File: src/rtl/checkpoint_alloc_ctrl_pkg.sv
// Shared sizing and pointer types for the rename checkpoint allocator.
// Consumed by checkpoint_alloc_ctrl and by the checkpoint array itself.
package checkpoint_alloc_ctrl_pkg;

   localparam int CHECKPOINT_COUNT     = 8;
   localparam int LOG_CHECKPOINT_COUNT = $clog2(CHECKPOINT_COUNT);
   localparam int CHECKPOINT_THRESHOLD = 3;

   typedef logic [LOG_CHECKPOINT_COUNT-1:0] CHECKPOINT_idx_t;

   // Wrap bit above the slot index, so that full and empty can be told apart.
   typedef logic [LOG_CHECKPOINT_COUNT:0]   CHECKPOINT_ptr_t;

endpackage

File: src/rtl/checkpoint_alloc_ctrl.sv
// Circular allocator for rename checkpoints: in-order save, oldest-first commit,
// and restore that frees a slot plus everything younger. Optional perf counters
// are built only when CHECKPOINT_ALLOC_PERF_EN is defined.
module checkpoint_alloc_ctrl
   import checkpoint_alloc_ctrl_pkg::*;
#(
   parameter int  CHECKPOINT_COUNT     = checkpoint_alloc_ctrl_pkg::CHECKPOINT_COUNT,
   parameter int  CHECKPOINT_THRESHOLD = checkpoint_alloc_ctrl_pkg::CHECKPOINT_THRESHOLD,
   localparam int LOG_CHECKPOINT_COUNT = $clog2(CHECKPOINT_COUNT)
) (
   input  logic                            CLK,
   input  logic                            RST,
   input  logic                            save_valid,
   input  logic                            save_low_prio,
   output logic                            save_ready,
   output logic [LOG_CHECKPOINT_COUNT-1:0] save_idx,
   input  logic                            commit_valid,
   input  logic                            restore_valid,
   input  logic [LOG_CHECKPOINT_COUNT-1:0] restore_idx,
   output logic [CHECKPOINT_COUNT-1:0]     occupied_vec,
   output logic [LOG_CHECKPOINT_COUNT:0]   free_count,
   output logic                            empty,
   output logic                            full,
   output logic                            restore_err,
   output logic [31:0]                     perf_save_stall_cycles,
   output logic [31:0]                     perf_restore_count
);

   typedef logic [LOG_CHECKPOINT_COUNT-1:0] idx_t;
   typedef logic [LOG_CHECKPOINT_COUNT:0]   ptr_t;

   localparam ptr_t COUNT_P     = ptr_t'(CHECKPOINT_COUNT);
   localparam ptr_t THRESHOLD_P = ptr_t'(CHECKPOINT_THRESHOLD);

   ptr_t head_q, head_d;
   ptr_t tail_q, tail_d;
   logic restore_err_q, restore_err_d;

   idx_t head_idx;
   logic head_wrap;
   ptr_t used;
   ptr_t restore_tail;
   idx_t slot_offset;
   logic save_fire;
   logic commit_ok;
   logic restore_ok;

   always_comb begin
      head_idx   = head_q[LOG_CHECKPOINT_COUNT-1:0];
      head_wrap  = head_q[LOG_CHECKPOINT_COUNT];
      used       = tail_q - head_q;
      free_count = COUNT_P - used;
      empty      = (head_q == tail_q);
      full       = (head_idx == tail_q[LOG_CHECKPOINT_COUNT-1:0]) &&
                   (head_wrap != tail_q[LOG_CHECKPOINT_COUNT]);
      save_idx   = tail_q[LOG_CHECKPOINT_COUNT-1:0];

      // A slot is live when its distance from head falls inside the used span.
      occupied_vec = '0;
      slot_offset  = '0;
      for (int i = 0; i < CHECKPOINT_COUNT; i++) begin
         slot_offset     = idx_t'(i) - head_idx;
         occupied_vec[i] = ({1'b0, slot_offset} < used);
      end

      save_ready = !RST && !restore_valid && !full &&
                   (!save_low_prio || (free_count > THRESHOLD_P));
      save_fire  = save_valid && save_ready;
      commit_ok  = commit_valid && !empty;
      restore_ok = restore_valid && occupied_vec[restore_idx];

      // An index below head belongs to the lap after head's.
      restore_tail = {((restore_idx >= head_idx) ? head_wrap : !head_wrap), restore_idx};
   end

   always_comb begin
      head_d        = head_q;
      tail_d        = tail_q;
      restore_err_d = restore_err_q;

      if (commit_ok) begin
         head_d = head_q + ptr_t'(1);
      end
      if (save_fire) begin
         tail_d = tail_q + ptr_t'(1);
      end
      if (restore_ok) begin
         tail_d = restore_tail;
         if (commit_ok && (restore_idx == head_idx)) begin
            head_d = restore_tail;
         end
      end

      if ((commit_valid && empty) || (restore_valid && !occupied_vec[restore_idx])) begin
         restore_err_d = 1'b1;
      end
   end

   always_ff @(posedge CLK) begin
      if (RST) begin
         head_q        <= '0;
         tail_q        <= '0;
         restore_err_q <= 1'b0;
      end else begin
         head_q        <= head_d;
         tail_q        <= tail_d;
         restore_err_q <= restore_err_d;
      end
   end

   assign restore_err = restore_err_q;

`ifdef CHECKPOINT_ALLOC_PERF_EN
   logic [31:0] perf_stall_q, perf_stall_d;
   logic [31:0] perf_restore_q, perf_restore_d;

   // Both counters saturate instead of wrapping.
   always_comb begin
      perf_stall_d   = perf_stall_q;
      perf_restore_d = perf_restore_q;
      if (save_valid && !save_ready && (perf_stall_q != '1)) begin
         perf_stall_d = perf_stall_q + 32'd1;
      end
      if (restore_ok && (perf_restore_q != '1)) begin
         perf_restore_d = perf_restore_q + 32'd1;
      end
   end

   always_ff @(posedge CLK) begin
      if (RST) begin
         perf_stall_q   <= '0;
         perf_restore_q <= '0;
      end else begin
         perf_stall_q   <= perf_stall_d;
         perf_restore_q <= perf_restore_d;
      end
   end

   assign perf_save_stall_cycles = perf_stall_q;
   assign perf_restore_count     = perf_restore_q;
`else
   assign perf_save_stall_cycles = '0;
   assign perf_restore_count     = '0;
`endif

endmodule

File: config.mk
export PLATFORM = ihp-sg13g2
export DESIGN_NAME = checkpoint_alloc_ctrl
export DESIGN_NICKNAME = d
export VERILOG_FILES = /design/src/rtl/checkpoint_alloc_ctrl_pkg.sv /design/src/rtl/checkpoint_alloc_ctrl.sv
export SDC_FILE = /design/constraint.sdc
export NUM_CORES = 1
export LEC_CHECK = 0
export BUFFER_PORTS_ARGS = -buffer_cell sg13g2_buf_2
export CAP_MARGIN = 20
export CORE_ASPECT_RATIO = 0.6
export CORE_MARGIN = 20
export CORE_UTILIZATION = 30
export DETAILED_ROUTE_END_ITERATION = 10
export GPL_ROUTABILITY_DRIVEN = 0
export PLACE_DENSITY_LB_ADDON = 0.15
export SYNTH_ARGS = -nofsm -noshare
export SYNTH_HDL_FRONTEND = slang
export SYNTH_SLANG_ARGS = --single-unit
File: constraint.sdc
create_clock -name CLK -period 2.2 [get_ports CLK]
set_clock_uncertainty 0.05 [all_clocks]
set_input_delay 0.11 -clock CLK [delete_from_list [all_inputs] [get_ports CLK]]
set_output_delay 0.11 -clock CLK [all_outputs]
set_load 0.01 [all_outputs]
==> results of run 1 <==
-- placed cells by master (no fill, tap or decap), drive strengths merged --
| master | n |
|---|---|
| nor2 | 19 |
| a22oi | 6 |
| tielo | 64 |
| mux2 | 5 |
| nand2b | 12 |
| xnor2 | 8 |
| o21ai | 14 |
| nor2b | 12 |
| dfrbpq | 9 |
| a21o | 5 |
| and3 | 2 |
| or2 | 7 |
| and2 | 4 |
| or3 | 1 |
| a221oi | 7 |
| nand3 | 7 |
| nor4 | 9 |
| inv | 12 |
| or4 | 1 |
| and4 | 2 |
| nand4 | 5 |
| a21oi | 17 |
| nor3 | 10 |
| tiehi | 9 |
| xor2 | 9 |
| buf | 58 |
| nand2 | 18 |
-- worst register-to-register path: stages (launching register included) --
cell and delay, ns:
dfrbpq_1 0.25, buf_1 0.16, inv_1 0.10, buf_1 0.16, xnor2_1 0.14, nand4_1 0.16
or2_1 0.13, and4_1 0.10, nor4_2 0.26, mux2_1 0.23, nor2_2 0.04
-- worst max-delay path by stage --
stage,depth (start not counted),to,from
after CTS,10,tail_q[0]$_SDFFE_PP0P_,head_q[0]$_SDFF_PP0_
after floorplan,8,tail_q[0]$_SDFFE_PP0P_,head_q[3]$_SDFF_PP0_
final,10,tail_q[0]$_SDFFE_PP0P_,head_q[2]$_SDFF_PP0_
after global placement,10,head_q[3]$_SDFF_PP0_,head_q[2]$_SDFF_PP0_
after detailed placement,10,tail_q[0]$_SDFFE_PP0P_,head_q[0]$_SDFF_PP0_
after global routing,10,head_q[3]$_SDFF_PP0_,head_q[2]$_SDFF_PP0_
-- through the flow --
| stage | util | hold WS (ns) | area, um2 |
|---|---|---|---|
| finish | 0.369 | 0.0570 | 3390 |
| global route | 0.369 | 0.0608 | 3390 |
| CTS | 0.369 | 0.0561 | 3390 |
| detailed placement | 0.363 | 0.236 | 3350 |
| global placement | 0.363 | 0.234 | 3350 |
| floorplan | - | 0.216 | 3480 |
-- power by group through the flow --
stage | Sequential [mW] | Combinational, mW | Clock (mW)
floorplan | 0.297 | 0.709 | 0
global placement | 0.306 | 1.10 | 0
detailed placement | 0.306 | 1.08 | 0
CTS | 0.303 | 1.09 | 0.0939
global route | 0.308 | 1.21 | 0.100
finish | 0.304 | 1.10 | 0.0890
-- registers in the layout, summed over array words and instances (netlist names) --
signal	count
tail_q	4
head_q	4
restore_err	1
-- final cells by class --
cell class / count / area, um2 / share of cell area
clock inverter: 1 / 5.44 / 0.00160
multi-input combinational: 180 / 1850 / 0.544
tie: 73 / 530 / 0.156
inverter: 11 / 61.7 / 0.0182
timing repair buffer: 55 / 468 / 0.138
clock buffer: 3 / 43.5 / 0.0128
sequential: 9 / 441 / 0.130
-- layer usage --
layer   track usage  vias to the layer above  share of wire
Metal4            0                        0         0.0057
Metal1            -                      919              -
Metal2        0.113                      811           0.45
Metal5            0                        -              0
Metal3        0.120                       20           0.55
-- cells by family (layout without fill, tap and decap cells) --
logic type,count (synthesis),count (layout),synth area share
AND/OR/NAND/NOR,109,109,0.336
buffers and inverters,90,70,0.224
AO/OA/AOI/OAI,49,49,0.172
XOR/XNOR,17,17,0.0832
flip-flops,9,9,0.149
multiplexers,5,5,0.0306
other,2,73,0.00489
-- cells in the mapped netlist --
| cell type | n |
|---|---|
| a21o_1 | 5 |
| a21oi_1 | 17 |
| a221oi_1 | 7 |
| a22oi_1 | 6 |
| and2_1 | 4 |
| and3_1 | 2 |
| and4_1 | 2 |
| buf_1 | 70 |
| buf_2 | 8 |
| buf_8 | 1 |
| dfrbpq_1 | 9 |
| inv_1 | 10 |
| inv_2 | 1 |
| mux2_1 | 5 |
| nand2_1 | 18 |
| nand2b_1 | 12 |
| nand3_1 | 7 |
| nand4_1 | 5 |
| nor2_1 | 17 |
| nor2_2 | 2 |
| nor2b_1 | 11 |
| nor2b_2 | 1 |
| nor3_1 | 10 |
| nor4_1 | 8 |
| nor4_2 | 1 |
| o21ai_1 | 14 |
| or2_1 | 7 |
| or3_1 | 1 |
| or4_1 | 1 |
| tiehi | 1 |
| tielo | 1 |
| xnor2_1 | 8 |
| xor2_1 | 9 |
==> results.md, run 1 <==
* Slew Limit Fails at 0
* Vias in the first global route at 1941
* Core area at 9200 um2
* Min-delay src: RST
* Post-Syn Area at 2970 um2
* Largest net degree at the start of global routing at 9
* Drt first pass iters at 4
* Critical path arrival at 1.90 ns
* Final Hold Fails at 0
* Area grow syn2layout at 14.4%
* Total Routing Usage GR at 0.0587
* Pwr Total at 1.49 mW
* First-pass GRT wire length at 13100 um
* # port buffers at 27
* Final wirelength at 8670 um
* Distinct cells, synth at 33
* Period utilization at 0.865
* CTS Root Cell: buf_4
* Outcome: completed
* Final setup viols at 0
* Hold Crit Class: in2reg
* CTS tree: done
* Row count at 19
* Nets at 342
* Die width at 168 um
* Critical-path cell list: buf_1, inv_1, buf_1, xnor2_1, nand4_1, or2_1, and4_1, nor4_2, mux2_1, nor2_2
* ANT cells at 0
* Initial DRC Count at 73
* Tap cells at 0
* Crit Path Class: reg2reg
* Share of the synthesized area in the top cell type at 0.171
* CTS max path bufs at 2
* Total gr overflow at 0
* CP max FO at 6
* Die area at 19700 um2
* Final setup margin at 0.297 ns
* YS warnings at 1
* Wl on Metal2 at 3860 um
* Hold Path Depth at 2
* Fraction of layout cells with a size suffix above 1 at 0.114
* Sw power at 0.707 mW
* Post-cts gate resize count at 0
* Crit end category: flip-flop
* Rel. slew slack at 0.826
* Comb power frac at 0.737
* # Post-CTS Setup Buffers at 0
* Metal3 wire len at 4760 um
* Worst vdd ir at 0.00384 V
* RR Endpoint: tail_q[0]$_SDFFE_PP0P_
* P_leak at 365 nW
* PwrDens at 440 nW/um2
* Initial antenna violation count at 0
* Setup TNS at 0 ns
* Crit path max-delay family: simple AND/OR/NAND/NOR gates
* Metal4 WL post-DR at 49 um
* Detail Placement HPWL at 7590 um
* Crit path buf inv count at 3
* Max Fclk at 526 MHz
* Inst Count DP at 328
* Actual slew at the worst max-slew pin at 0.435 ns
* Clk pwr share at 0.060
* I/O pins at 92
* CP peak stage delay at 0.26 ns
* Cells after Synth at 281
* Detailed-route DRC error count at 0
* Max-fanout violation count at 0
* Sink Count at 9
* RR Startpoint: head_q[2]$_SDFF_PP0_
* Switching share of power at 0.473
* Mean post-synth cell area at 10.6 um2
* CP startpoint kind: flip-flop
* Clock Pin Slew Worst Setup and Hold Paths at 0.04 ns
* Worst skew pair latency at 0.17 ns
* Htree depth at 1
* Cell taking the most area after synthesis: buf_1
* Number of synthesized register bits at 9
* P_int at 0.787 mW
* Max Cap Viol at 0
* Minimum clock period at 1.90 ns
* CTS Hold Buffers Added at 0
* Via density at 5.27
* Die span in y at 117 um
* Sequential share of power at 0.203
* CP max stage cell: nor4_2
* R2R depth at 10
* DR vias at 1750
* WL/cell at 26.1 um
* R2r setup slk at 0.30 ns
* Post-Layout Cell Count at 332
* Clock buffer count from CTS at 3
* Seq/Total Area, Yosys at 0.149
* RSZ-0062 raised after global routing: false
* Antenna Nets Post-Route at 0
* Worst hold endpoint: restore_err$_SDFFE_PP0P_
* Crit path top cell by count: buf_1
* Fill cells at 657
* Starting Density at 0.322
* Cells taking the most area after synthesis: buf_1 17%, dfrbpq_1 15%, a21oi_1 5.2%, nand2_1 4.4%, xor2_1 4.4%
* Dpl ws at 0.353 ns
* WP data required at 2.20 ns
Power figures use the tool's default switching activity.
==> run 2: changes to the inputs <==
--- a/config.mk
+++ b/config.mk
@@ -7,9 +7,8 @@
 export LEC_CHECK = 0
 export BUFFER_PORTS_ARGS = -buffer_cell sg13g2_buf_2
 export CAP_MARGIN = 20
-export CORE_ASPECT_RATIO = 0.6
 export CORE_MARGIN = 20
-export CORE_UTILIZATION = 30
+export CORE_UTILIZATION = 50
 export DETAILED_ROUTE_END_ITERATION = 10
 export GPL_ROUTABILITY_DRIVEN = 0
 export PLACE_DENSITY_LB_ADDON = 0.15
==> run 2 against run 1 <==
Cell count shrank 1.2%. Largest power group unchanged. Critical path type unchanged. Critical path depth stayed put. Worst hold slack worse by 0.026 ns. Largest cell class unchanged. Sequential cell count did not move. Non-clock buffer count fell by 4. Clock power increased by 2.9%. First-iteration DRC count up 100%.
==> results.md, run 2 (same netlist as run 1, synthesis figures left out) <==
* Minimum clock period at 1.92 ns (+0.0218 ns)
* First-pass GRT wire length at 11800 um (-9.8%)
* Initial DRC Count at 148 (+100%)
* Max-fanout violation count at 0 (unchanged)
* Via density at 5.36 (+1.7%)
* Max Cap Viol at 0 (unchanged)
* Worst vdd ir at 0.00319 V (-17%)
* Area grow syn2layout at 12.8%
* Final setup viols at 0 (unchanged)
* # port buffers at 27 (unchanged)
* Setup TNS at 0 ns (unchanged)
* ANT cells at 0 (unchanged)
* DR vias at 1759 (+0.51%)
* CTS Hold Buffers Added at 0 (unchanged)
* Outcome: completed
* CTS tree: done
* Post-cts gate resize count at 0 (unchanged)
* Register area at 441 um2 (unchanged)
* Fin util at 0.607 (+0.238)
* P_leak at 140 nW (-62%)
* Detail Placement HPWL at 6690 um (-12%)
* Crit end category: flip-flop
* Htree depth at 1 (unchanged)
* Total gr overflow at 0 (unchanged)
* Post-Layout Cell Count at 328 (-1.2%)
* Area of the multi-input gates at 1850 um2 (unchanged)
* RSZ-0062 raised after global routing: false
* Max Fclk at 520 MHz (-1.1%)
* Layer with the highest usage: Metal2
* Inst Count DP at 324 (-1.2%)
* Slew Limit Fails at 0 (unchanged)
* Final wirelength at 7790 um (-10%)
* Worst skew pair latency at 0.17 ns (about the same)
* WP data required at 2.20 ns (about the same)
* Starting Density at 0.538 (+0.216)
* CTS Root Cell: buf_4
* Vias in the first global route at 1734 (-11%)
* GR Util Metal2 at 0.195 (+0.0819)
* Metal4 Use GR at 0 (unchanged)
* Most frequent cells in the layout: 64 x tielo, 28 x buf_2, 23 x buf_1
* Critical path arrival at 1.92 ns (+0.02 ns)
* Final Hold Fails at 0 (unchanged)
* Rel. slew slack at 0.824 (-0.00235)
* Die span in y at 117 um (unchanged)
* CTS max path bufs at 2 (unchanged)
* Nets at 338 (-1.2%)
* CP startpoint kind: flip-flop
* Fraction of layout cells with a size suffix above 1 at 0.110 (-0.00470)
* Routing usage on Metal3 at 0.122 (+0.00172)
* Period utilization at 0.875 (+0.00990)
* Metal3 wire len at 3490 um (-27%)
* Clock Pin Slew Worst Setup and Hold Paths at 0.04 ns (about the same)
* I/O pins at 92 (unchanged)
* Most common cell after layout, fill and taps aside: tielo
* Fill cells at 352 (-46%)
* Antenna Nets Post-Route at 0 (unchanged)
* Die area at 13700 um2 (-30%)
* CP max FO at 8 (+2)
* Clock buffer count from CTS at 3 (unchanged)
* Initial antenna violation count at 0 (unchanged)
* Placed inst area at 3300 um2 (-1.4%)
* Core area at 5520 um2 (-40%)
* Die width at 117 um (-30%)
* Actual slew at the worst max-slew pin at 0.441 ns (+0.00590 ns)
* Total Routing Usage GR at 0.0768 (+0.0181)
* Metal4 WL post-DR at 226 um (+360%)
* Crit Path Class: reg2reg
* PwrDens at 426 nW/um2 (-3.2%)
* Drt first pass iters at 4 (unchanged)
* # Post-CTS Setup Buffers at 0 (unchanged)
* Tap cells at 0 (unchanged)
* Wl on Metal2 at 4080 um (+5.6%)
* Largest net degree at the start of global routing at 9 (unchanged)
* Final instance area at 3350 um2 (-1.4%)
* Row count at 19 (unchanged)
* Detailed-route DRC error count at 0 (unchanged)
* WL/cell at 23.8 um (-9.0%)
* Hold Crit Class: in2reg
* Sink Count at 9 (unchanged)
-- run 2: final timing paths --
path / start / to / slack [ns] / depth (start not counted)
max reg2reg: tail_q[0]$_SDFFE_PP0P_ / tail_q[0]$_SDFFE_PP0P_ / 0.28 / 10
max: tail_q[0]$_SDFFE_PP0P_ / tail_q[0]$_SDFFE_PP0P_ / 0.28 / 10
min reg2reg: restore_err$_SDFFE_PP0P_ / restore_err$_SDFFE_PP0P_ / 0.34 / 3
min: RST / restore_err$_SDFFE_PP0P_ / 0.03 / 2
-- run 2: area by class of cell --
type                            count  area share
Clock buffer                        3      0.0130
Clock inverter                      1     0.00163
Inverter                           11      0.0184
Multi-Input combinational cell    180       0.551
Sequential cell                     9       0.132
Tie cell                           73       0.158
Timing Repair Buffer               51       0.126
-- run 2: where the power goes --
group	total (mW)	internal (mW)	switching [mW]
Clock	0.0916	0.0514	0.0401
Combinational	1.03	0.442	0.588
Sequential	0.305	0.274	0.0310
Total	1.43	0.768	0.659
-- run 2: critical path, stage by stage (launching register included) --
cell	delay [ns]
dfrbpq_1	0.28
buf_1	0.18
buf_1	0.17
mux2_1	0.12
a21o_1	0.10
nand4_1	0.12
or2_1	0.14
and4_1	0.11
nor4_2	0.26
mux2_1	0.23
nor2_2	0.05
-- run 2: through the flow --
step / total power, mW / setup slack [ns] / hold WS (ns)
after detailed placement: 1.33 / 0.319 / 0.209
final: 1.43 / 0.276 / 0.0309
after global routing: 1.55 / 0.128 / 0.0342
after global placement: 1.33 / 0.341 / 0.209
after floorplan: 1.01 / 0.595 / 0.216
after CTS: 1.43 / 0.299 / 0.0289
-- run 2: layer usage --
metal | up-vias | part of all wire
Metal5 | - | 0
Metal4 | 0 | 0.029
Metal3 | 49 | 0.45
Metal2 | 798 | 0.52
Metal1 | 912 | -
